[config.mk]
export PLATFORM = ihp-sg13g2
export DESIGN_NAME = ica_b_update_ctrl
export DESIGN_NICKNAME = d
export VERILOG_FILES = /design/src/rtl/ica_b_update_ctrl.sv
export SDC_FILE = /design/constraint.sdc
export NUM_CORES = 1
export LEC_CHECK = 0
export ABC_AREA = 1
export BUFFER_PORTS_ARGS = -buffer_cell sg13g2_buf_2
export CAP_MARGIN = 20
export CORE_UTILIZATION = 60
export CTS_BUF_LIST = sg13g2_buf_4 sg13g2_buf_8
export CTS_CLUSTER_DIAMETER = 100
export DETAILED_ROUTE_END_ITERATION = 6
export PLACE_DENSITY = 0.84
export SYNTH_ARGS = -nofsm -noshare
export SYNTH_HDL_FRONTEND = slang
export SYNTH_SLANG_ARGS = --single-unit
[constraint.sdc]
create_clock -name clk_b -period 3.06 [get_ports clk_b]
set_input_delay 0.612 -clock clk_b [delete_from_list [all_inputs] [get_ports clk_b]]
set_output_delay 0.612 -clock clk_b [all_outputs]
set_load 0.03 [all_outputs]
[src/rtl/ica_b_update_ctrl.sv]
// Sequencing controller for the FastICA 4x4 W-register stage: init, per-row one-unit
// updates, decorrelation, commit and convergence check. Optional macro: ICA_HS_WATCHDOG_EN.
module ica_b_update_ctrl #(
    parameter int unsigned NUM_ROWS  = 4,
    parameter int unsigned MAX_ITER  = 64,
    parameter logic [25:0] THRESH    = 26'd8,
    parameter int unsigned WD_CYCLES = 1024
) (
    input  logic        clk_b,
    input  logic        rst_b,
    input  logic        start,
    input  logic        unit_done,
    input  logic [25:0] conv_metric,
    input  logic        ortho_done,
    output logic        unit_start,
    output logic [1:0]  unit_row,
    output logic        ortho_start,
    output logic        en_b,
    output logic        init_sel,
    output logic [7:0]  iter_cnt,
    output logic        busy,
    output logic        done,
    output logic        converged,
    output logic        timeout,
    output logic        wd_err
);

    typedef enum logic [3:0] {
        ST_IDLE      = 4'd0,
        ST_INIT      = 4'd1,
        ST_ROW_GO    = 4'd2,
        ST_ROW_WAIT  = 4'd3,
        ST_ORTH_GO   = 4'd4,
        ST_ORTH_WAIT = 4'd5,
        ST_COMMIT    = 4'd6,
        ST_CHECK     = 4'd7,
        ST_FIN       = 4'd8
    } state_t;

    localparam logic [1:0] LAST_ROW   = 2'(NUM_ROWS - 1);
    localparam logic [7:0] MAX_ITER_C = 8'(MAX_ITER);

    state_t      state_q;
    logic [1:0]  row_q;
    logic [25:0] max_metric_q;
    logic [25:0] max_metric_d;
    logic [7:0]  iter_cnt_q;
    logic [7:0]  iter_cnt_d;
    logic        unit_start_q;
    logic        ortho_start_q;
    logic        en_b_q;
    logic        init_sel_q;
    logic        busy_q;
    logic        done_q;
    logic        converged_q;
    logic        timeout_q;
    logic        wd_hit_s;

    // Running worst-row metric and saturating iteration count.
    always_comb begin
        max_metric_d = max_metric_q;
        iter_cnt_d   = iter_cnt_q;
        if (conv_metric > max_metric_q) begin
            max_metric_d = conv_metric;
        end else begin
            max_metric_d = max_metric_q;
        end
        if (iter_cnt_q == MAX_ITER_C) begin
            iter_cnt_d = iter_cnt_q;
        end else begin
            iter_cnt_d = iter_cnt_q + 8'd1;
        end
    end

`ifdef ICA_HS_WATCHDOG_EN
    localparam logic [15:0] WD_LAST = 16'(WD_CYCLES - 1);

    logic [15:0] wd_cnt_q;
    logic        wd_err_q;
    logic        wd_hold_s;

    // A wait state that is not being released this cycle keeps the watchdog running.
    always_comb begin
        wd_hold_s = 1'b0;
        if (state_q == ST_ROW_WAIT) begin
            wd_hold_s = !unit_done;
        end else if (state_q == ST_ORTH_WAIT) begin
            wd_hold_s = !ortho_done;
        end else begin
            wd_hold_s = 1'b0;
        end
        wd_hit_s = wd_hold_s && (wd_cnt_q == WD_LAST);
    end

    // Wait-cycle counter, cleared on any state change.
    always_ff @(posedge clk_b) begin
        if (rst_b) begin
            wd_cnt_q <= 16'd0;
        end else if (wd_hold_s && !wd_hit_s) begin
            wd_cnt_q <= wd_cnt_q + 16'd1;
        end else begin
            wd_cnt_q <= 16'd0;
        end
    end

    // Sticky watchdog flag, cleared when a new solve is accepted.
    always_ff @(posedge clk_b) begin
        if (rst_b) begin
            wd_err_q <= 1'b0;
        end else if ((state_q == ST_IDLE) && start) begin
            wd_err_q <= 1'b0;
        end else if (wd_hit_s) begin
            wd_err_q <= 1'b1;
        end else begin
            wd_err_q <= wd_err_q;
        end
    end

    assign wd_err = wd_err_q;
`else
    assign wd_hit_s = 1'b0;
    assign wd_err   = 1'b0;
`endif

    // Main sequencer; pulse outputs default low and are raised on entry to their state.
    always_ff @(posedge clk_b) begin
        if (rst_b) begin
            state_q       <= ST_IDLE;
            row_q         <= 2'd0;
            max_metric_q  <= 26'd0;
            iter_cnt_q    <= 8'd0;
            unit_start_q  <= 1'b0;
            ortho_start_q <= 1'b0;
            en_b_q        <= 1'b0;
            init_sel_q    <= 1'b0;
            busy_q        <= 1'b0;
            done_q        <= 1'b0;
            converged_q   <= 1'b0;
            timeout_q     <= 1'b0;
        end else begin
            unit_start_q  <= 1'b0;
            ortho_start_q <= 1'b0;
            en_b_q        <= 1'b0;
            init_sel_q    <= 1'b0;
            done_q        <= 1'b0;
            case (state_q)
                ST_IDLE: begin
                    if (start) begin
                        state_q     <= ST_INIT;
                        en_b_q      <= 1'b1;
                        init_sel_q  <= 1'b1;
                        busy_q      <= 1'b1;
                        converged_q <= 1'b0;
                        timeout_q   <= 1'b0;
                        iter_cnt_q  <= 8'd0;
                    end else begin
                        state_q <= ST_IDLE;
                    end
                end
                ST_INIT: begin
                    state_q      <= ST_ROW_GO;
                    row_q        <= 2'd0;
                    max_metric_q <= 26'd0;
                    unit_start_q <= 1'b1;
                end
                ST_ROW_GO: begin
                    state_q <= ST_ROW_WAIT;
                end
                ST_ROW_WAIT: begin
                    if (unit_done) begin
                        max_metric_q <= max_metric_d;
                        if (row_q == LAST_ROW) begin
                            state_q       <= ST_ORTH_GO;
                            ortho_start_q <= 1'b1;
                        end else begin
                            row_q        <= row_q + 2'd1;
                            state_q      <= ST_ROW_GO;
                            unit_start_q <= 1'b1;
                        end
                    end else if (wd_hit_s) begin
                        state_q <= ST_FIN;
                        done_q  <= 1'b1;
                    end else begin
                        state_q <= ST_ROW_WAIT;
                    end
                end
                ST_ORTH_GO: begin
                    state_q <= ST_ORTH_WAIT;
                end
                ST_ORTH_WAIT: begin
                    if (ortho_done) begin
                        state_q    <= ST_COMMIT;
                        en_b_q     <= 1'b1;
                        iter_cnt_q <= iter_cnt_d;
                    end else if (wd_hit_s) begin
                        state_q <= ST_FIN;
                        done_q  <= 1'b1;
                    end else begin
                        state_q <= ST_ORTH_WAIT;
                    end
                end
                ST_COMMIT: begin
                    state_q <= ST_CHECK;
                end
                ST_CHECK: begin
                    // Convergence wins over timeout when both hold on the last iteration.
                    if (max_metric_q <= THRESH) begin
                        converged_q <= 1'b1;
                        state_q     <= ST_FIN;
                        done_q      <= 1'b1;
                    end else if (iter_cnt_q == MAX_ITER_C) begin
                        timeout_q <= 1'b1;
                        state_q   <= ST_FIN;
                        done_q    <= 1'b1;
                    end else begin
                        row_q        <= 2'd0;
                        max_metric_q <= 26'd0;
                        state_q      <= ST_ROW_GO;
                        unit_start_q <= 1'b1;
                    end
                end
                ST_FIN: begin
                    state_q <= ST_IDLE;
                    busy_q  <= 1'b0;
                end
                default: begin
                    state_q <= ST_IDLE;
                    busy_q  <= 1'b0;
                end
            endcase
        end
    end

    assign unit_start  = unit_start_q;
    assign unit_row    = row_q;
    assign ortho_start = ortho_start_q;
    assign en_b        = en_b_q;
    assign init_sel    = init_sel_q;
    assign iter_cnt    = iter_cnt_q;
    assign busy        = busy_q;
    assign done        = done_q;
    assign converged   = converged_q;
    assign timeout     = timeout_q;

endmodule

## Word level (Yosys, flattened, before mapping)

Cells that the tools add are included.

- Register bits after elaboration: 48
- Input port bits: 31
- Output and inout port bits: 19
- Word-level logic and storage cells: 94

- Add/subtract/negate cells: 2
- Magnitude comparators: 2
- Eq/ne operators: 19
- Mux-type cells: 40
- Bitwise logic cells: 5
- Reduce and logical (&&, ||, !) cells: 14

Operators with widths:

| kind | count |
|---|---|
| two-way mux 26 bit | 4 |
| one-hot mux 26 bit (3 select lines) | 1 |
| one-hot mux 4 bit (8 select lines) | 1 |
| greater-than comparator 26 bit | 1 |
| <= comparator 26 x 4 -> 1 bit, second input constant | 1 |
| two-way mux 8 bit | 3 |
| != test 2 bit, second input constant | 10 |
| equality test 4 x 3 -> 1 bit, second input constant | 4 |
| one-hot mux 8 bit (2 select lines) | 1 |
| two-way mux 1 bit | 15 |
| two-way mux 4 bit | 3 |
| two-way mux 2 bit | 5 |
| AND reduction 5 bit | 2 |
| adder 8 x 1 -> 8 bit, second input constant | 1 |
| equality test 4 x 2 -> 1 bit, second input constant | 2 |
| equality test 8 x 7 -> 1 bit, second input constant | 1 |
| one-hot mux 1 bit (2 select lines) | 4 |
| AND reduction 4 bit | 2 |
| OR reduction 7 bit | 1 |
| one-hot mux 2 bit (3 select lines) | 1 |
| NOT 1 bit | 5 |
| equality test 4 x 1 -> 1 bit, second input constant | 1 |
| zero test 4 bit | 1 |
| nonzero test 2 bit | 2 |
| other kinds (9) | 10 |

## Longest topological paths before layout

Gate-level depths: netlist (run 1).

- Word-level depth: 4
- Mapped depth: 20
- Mapped depth without buffers: 17

## Least setup slack after synthesis (run 1)

Ideal clock, no wire load.

- Kind: in2reg
- Start: in conv_metric[16]
- End: reg max_metric_q[18]
- Setup time: 118 ps
- Arrival time: 1,663 ps
- Data required time: 2,942 ps
- Slack: 1,279 ps
- Cell stages on the path: 15
- Path buffers: 3
- Cells stage by stage: inv_1 -> nand2_1 -> nor2b_2 -> nand3_1 -> nor3_2 -> nor2b_2 -> nand3b_1 -> nand2_2 -> nand2_2 -> buf_8 -> nand2_2 -> buf_8 -> buf_16 -> nand2_2 -> nor2b_2

- Cells in the longest elaborated chain, start to end: 3

RTL lines:

| element | RTL line | RTL |
|---|---|---|
| from (decl) | 13 | `input logic [25:0] conv_metric,` |
| greater-than comparator 26 bit | 63 | `if (conv_metric > max_metric_q) begin` |
| != test 2 bit (no source line) | -- |  |
| AND reduction 5 bit (no source line) | -- |  |
| to (signal assigned) | 171 | `max_metric_q <= max_metric_d;` |
| to (decl) | 45 | `logic [25:0] max_metric_q;` |

No other way between the ends.
A chain may end at the register's enable or synchronous reset.

## Final worst setup path (run 1)

- Start: in conv_metric[15]
- End: reg max_metric_q[3]

The elaborated chain is that of the path after synthesis.

==> impl_results.md, run 1 <==
* VDD IR-drop max at 0.002791 V
* Worst hold path class: reg2reg
* Area of the multi-input gates at 3126 um^2
* Number of synthesized register bits at 48
* Drt drc at 0
* Crit-path cells: buf_2, inv_1, nand2_2, nand2_1, nor2b_2, nand3_1, nor3_2, nor2b_2, nand3b_1, nand2_2, nand2_2, buf_1, buf_1, nand3_1, nand2_1, nor2b_2
* CTS clock-pin slew for the worst setup and hold paths at about 50 ps
* CP max stage delay at ~180 ps
* DP HPWL at 8.666 mm
* Layout Skew at 3.614 ps
* Ant diodes at 0
* Worst Path Arrival at 2120 ps
* Vias per cell at 5.250
* Core region area at 9859 um^2
* DRT iter0 DRCs at 260
* Die W at roughly 140 um
* Die area at 18470 um^2
* CP top delay family: simple AND/OR/NAND/NOR gates
* Worst path required time at 3160 ps
* Final setup fails at 0
* CTS Hold Bufs at 0
* Initial antenna violation count at 0
* Nets@finish at 613
* CTS root buf: buf_4
* P_leak at roughly 210 nW
* CTS Buf Count at 9
* Drt wl/cell at 18.46 um
* Fin crit share at 65.79%
* Fmax at a little under 500 MHz
* Reg area at around 2400 um^2
* Yosys cell types at 32
* Tap cells at 0
* Fillers at 541
* GRT overflow at 0
* Slew margin rel. at 90.99%
* Initial core utilization at 61.96%
* Pwr Density at 204.3 nW/um^2
* Synth warnings at 1
* Post-route ant nets at 0
* I/O pins at 50
* CP Capture Type: flip-flop
* Final wirelength at 10.71 mm
* Area added between synthesis and finish at 12.89%
* Clk Latency, worst-skew pair at between 200 and 250 ps
* Die height at 135.9 um
* Endpoints failing hold at 0
* Post-layout min period at 2013 ps
* Status: complete, no violations
* Worst Setup Start Kind: primary input
* Final Cell Area at around 6900 um^2
* Overall power at around 1.4 mW
* Top_reg_cell synth: dfrbpq_1
* CTS resizes at 0
* Share of layout cells above drive strength 1 at 23.62%
* Final slew viol count at 0
* First-pass GRT wire length at 17.74 mm
* Worst Max-Slew Pin Slew at 226.0 ps
* Row count at 26
* H-tree depth at 3
* Slowest cell on crit path: buf_1
* PortBufs at 48
* Gr usage total at between 8 and 9%
* Crit Path Max Fanout at 8
* Post-CTS Setup Inserts at 0
* Placed insts at 571
* Cell area after placement at approximately 6800 um^2
* Placer Congestion at 0.4741
* CTS tree: built
* Vias in the first global route at 3133
* Vias at 3045
* Largest net degree at the start of global routing at 9
* Setup TNS at 0 ps
* Clock Sinks at 48
* Synth Instances at around 470
* Synth Cell Area at 6109 um^2
* Final std cells w/o fill at 580
* Seq/Total Area, Yosys at 38.49%
* Drt first pass iters at 4
* Bufs and invs on worst path at 4
* Pins over their fanout limit at 0
* Max-capacitance violation count at 0
* CP Class: in2reg
* RSZ-0062 raised after global routing: false
* Clock buffer depth at 2
* Synthesized area per cell at 12.89 um^2
==> cell usage in the layout (no fill, tap or decap) <==
cell,n
nand2_1,109
dfrbpq_1,48
tiehi,48
buf_2,48
inv_1,44
nor2_1,44
nand3_1,35
nand2_2,31
nor2b_2,23
nor2b_1,21
buf_1,18
a21oi_1,16
inv_2,13
o21ai_1,13
nand2b_1,13
nor3_1,12
buf_4,9
nor4_1,6
nand4_1,5
nor2_2,4
a22oi_1,4
nor3_2,4
inv_4,3
nand3b_1,3
xor2_1,1
nor4_2,1
and3_1,1
nand2b_2,1
xnor2_1,1
tielo,1
==> stage by stage <==
step	worst slack [ps]	hold slack (ps)	utilization (%)
5_1_grt	886.3	323.7	69.95
6_report	1047	295.6	69.95
3_3_place_gp	882.8	284.6	68.62
3_5_place_dp	836.7	286.4	68.62
2_1_floorplan	1279	329.0	-
4_1_cts	1056	300.2	69.95
==> synthesized netlist by cell type (3+ instances only) <==
library cell | instances | area, um^2
a21oi_1 | 16 | 145.2
a22oi_1 | 4 | 43.39
buf_1 | 7 | 50.80
buf_4 | 3 | 43.55
dfrbpq_1 | 48 | 2351
inv_1 | 44 | 239.5
inv_2 | 13 | 94.35
inv_4 | 3 | 32.66
nand2_1 | 109 | 791.1
nand2_2 | 31 | 337.5
nand2b_1 | 13 | 117.9
nand3_1 | 35 | 317.5
nand3b_1 | 3 | 38.10
nand4_1 | 5 | 54.43
nor2_1 | 44 | 319.3
nor2_2 | 4 | 43.55
nor2b_1 | 21 | 190.5
nor2b_2 | 23 | 292.1
nor3_1 | 12 | 108.9
nor3_2 | 4 | 65.32
nor4_1 | 6 | 65.32
o21ai_1 | 13 | 117.9
==> layer usage <==
| metal | global-route usage [%] | wire length (um) | vias up |
|---|---|---|---|
| Metal1 | - | - | 1677 |
| Metal2 | 22.40 | 5827 | 1289 |
| Metal3 | 12.33 | 4432 | 79 |
| Metal4 | 0 | 445 | 0 |
| Metal5 | 0 | 0 | - |
==> final timing paths <==
| path | slack, ps | end | start | cells after the start |
|---|---|---|---|---|
| hold reg to reg | 300 | busy$_SDFFE_PP0P_ | busy$_SDFFE_PP0P_ | 2 |
| setup / recovery | 1050 | max_metric_q[3]$_SDFFE_PP0P_ | conv_metric[15] | 16 |
| setup reg to reg | 1220 | max_metric_q[19]$_SDFFE_PP0P_ | max_metric_q[17]$_SDFFE_PP0P_ | 12 |
| hold / removal | 300 | busy$_SDFFE_PP0P_ | busy$_SDFFE_PP0P_ | 2 |
==> flip-flops by register name (all words and copies together) (netlist names) <==
name          cells
unit_row          2
en_b              1
init_sel          1
timeout           1
done              1
converged         1
unit_start        1
max_metric_q     26
ortho_start       1
iter_cnt          8
state_q           4
busy              1
==> tightest hold or removal path, cell delays in order (launching register included) <==
cell and delay, ps:
dfrbpq_1 180, inv_1 30, a21oi_1 50
==> final cells by class <==
type,instances,share of cell area (%)
Multi-Input combinational cell,348,45.33
Sequential cell,48,34.10
Timing Repair Buffer,66,8.208
Inverter,60,5.314
Tie cell,49,5.157
Clock buffer,9,1.894
==> cell families (layout without fill, tap and decap cells) <==
logic type	count (synthesis)	in the layout	share of synthesized area, %
AOI/OAI and AO/OA	33	33	5.017
buffers and inverters	76	135	10.10
other	2	49	0.2376
and+or+nand+nor	313	313	45.68
xor gates and xnor gates	2	2	0.4752
DFF	48	48	38.49
==> report_power, final <==
group | total, mW | switching [mW] | internal [mW]
clock network | 0.238 | 0.130 | 0.108
logic | 0.256 | 0.140 | 0.116
registers | 0.915 | 0.0189 | 0.896
(Power assumes the default switching activity.)
==> inputs of run 2 (changes only) <==
Settings changed: CORE_UTILIZATION 60 to 54, PLACE_DENSITY 0.84 to 0.79.
Clock period 3.06 ns to 1.85 ns, I/O delays scaled along.
==> impl_results.md, run 2 (synthesized netlist as in run 1, its figures left out) <==
* Status: complete, no violations
* VDD IR-drop max at 0.005539 V (+98%)
* CTS Buf Count at 9 (unchanged)
* Post-layout min period at 1640 ps
* CP Class: reg2reg
* Gr usage total at 7.610% (-0.77 points)
* Most common cell after layout, fill and taps aside: nand2_1
* P_sw at 493.5 uW (+71%)
* Placer Congestion at 0.4748 (+0.15%)
* Initial antenna violation count at 0 (unchanged)
* Row count at 27 (+3.8%)
* Fin crit share at between 80% and 90%
* Post-route ant nets at 0 (unchanged)
* Layout Skew at 7.504 ps (+3.890 ps)
* Fmax at 609.8 MHz
* DP HPWL at 8.834 mm (+1.9%)
* Crit Path Max Fanout at 8 (unchanged)
* Internal at 1.855 mW (+66%)
* Final slew viol count at 0 (unchanged)
* CTS tree: built
* P_leak at 269.4 nW (+28%)
* Combinational power share at 18.2% (about the same)
* Ant diodes at 0 (unchanged)
* Final setup fails at 0 (unchanged)
* Worst Path Arrival at 1770 ps (-350 ps)
* Most frequent cells in the layout: 109 x nand2_1, 51 x buf_2, 48 x dfrbpq_1, 48 x tiehi
* Endpoints failing hold at 0 (unchanged)
* Max reg flops at 26 (unchanged)
* Worst Setup Start Kind: flip-flop
* Clock Sinks at 48 (unchanged)
* Vias at 3010 (-1.1%)
* Area added between synthesis and finish at 13.51%
* CTS clock-pin slew for the worst setup and hold paths at 50 ps (about the same)
* GRT overflow at 0 (unchanged)
* Drt wl/cell at 18.56 um (+0.58%)
* Setup TNS at 0 ps (unchanged)
* Pins over their fanout limit at 0 (unchanged)
* RSZ-0062 raised after global routing: false
* Core region area at 10830 um^2 (+9.8%)
* Nets@finish at 616 (+0.49%)
* Die W at 141.4 um (+4.0%)
* Pwr Density at 338.8 nW/um^2 (+66%)
* PortBufs at 48 (unchanged)
* Vias in the first global route at 3086 (-1.5%)
* Share of layout cells above drive strength 1 at 24.19% (+0.56 points)
* Post-Place Setup Slack at 87.24 ps (-749.4 ps)
* Tap cells at 0 (unchanged)
* Slew margin rel. at 84.30% (-6.7 points)
* Initial core utilization at 56.43% (-5.5 points)
* I/O pins at 50 (unchanged)
* Drt drc at 0 (unchanged)
* Clock buffer depth at 2 (unchanged)
* Final setup margin at 210.1 ps (-836.9 ps)
* Final wirelength at 10.82 mm (+1.1%)
* Largest Register: max_metric_q
* DRT iter0 DRCs at 197 (-24%)
* Sw frac at 21.01% (+0.48 points)
* Die height at 141.4 um (+4.0%)
* Clock power frac at 17.4% (+0.5 points)
* Max-capacitance violation count at 0 (unchanged)
* Vias per cell at 5.163 (-1.7%)
* Worst path required time at 1980 ps (-1180 ps)
* Drt first pass iters at 4 (unchanged)
* Worst Max-Slew Pin Slew at 393.6 ps (+167.6 ps)
* H-tree depth at 3 (unchanged)
* Clk Latency, worst-skew pair at 230 ps (about the same)
* CP Capture Type: flip-flop
* Largest net degree at the start of global routing at 9 (unchanged)
* Die area at 19980 um^2 (+8.2%)
* First-pass GRT wire length at 17.60 mm (-0.81%)
* Worst hold path class: in2reg
* CTS root buf: buf_4
* Seq pwr share at 64.4% (-0.5 points)
* Post-CTS Setup Inserts at 0 (unchanged)
run 2: power by group through the flow:
stage / Sequential [mW] / Clock (mW) / Combinational, mW
floorplan: 1.53 / 0 / 0.338
global placement: 1.53 / 0 / 0.412
global route: 1.52 / 0.463 / 0.473
detailed placement: 1.53 / 0 / 0.423
finish: 1.51 / 0.408 / 0.428
CTS: 1.51 / 0.422 / 0.425
run 2: routing by layer:
layer	routed length [um]	track usage [%]	vias to the layer above
Metal1	-	-	1687
Metal2	5891	19.18	1261
Metal3	4678	12.06	62
Metal4	254	0	0
Metal5	0	0	-
run 2: final timing paths:
check                           slack [ps]  depth (start not counted)                    startpoint                            to
worst min-delay path                   290                          2                         rst_b      iter_cnt[7]$_SDFFE_PP0P_
worst max-delay path                   210                         12  max_metric_q[1]$_SDFFE_PP0P_  max_metric_q[4]$_SDFFE_PP0P_
worst min register to register         300                          2             busy$_SDFFE_PP0P_             busy$_SDFFE_PP0P_
worst max register to register         210                         12  max_metric_q[1]$_SDFFE_PP0P_  max_metric_q[4]$_SDFFE_PP0P_
run 2: area by class of cell:
type	instances	area, um^2
fillers	618	3892
clock buffers	9	130.6
multi-input cells	348	3137
flip-flops and latches	48	2351
repair buffers	69	593.3
tie cells	49	355.6
inverters	60	366.5
run 2: critical path: stages (launching register included):
cell and delay [ps]:
dfrbpq_1 210, inv_1 60, nand3_1 60, nand2_1 60, nand3_1 60, nor3_2 60
o21ai_1 150, nand2_1 80, nor2_1 320, buf_1 250, nand3_1 120, nand2_1 70
nor2b_2 40
run 2: what timing repair did:
item	CTS	global route
resized for setup	0	1
endpoints found under the setup margin	0	1
hold buffers	0	0
run 2: stage by stage:
step	cell area [um^2]	cells	power [mW]	util [%]	hold WS, ps
6_report	6935	583	2.349	64.05	285.8
2_1_floorplan	6450	521	1.869	-	329.0
3_5_place_dp	6793	574	1.955	62.75	287.6
3_3_place_gp	6793	574	1.943	62.75	285.1
5_1_grt	6935	583	2.453	64.05	270.1
4_1_cts	6924	583	2.359	63.95	276.1
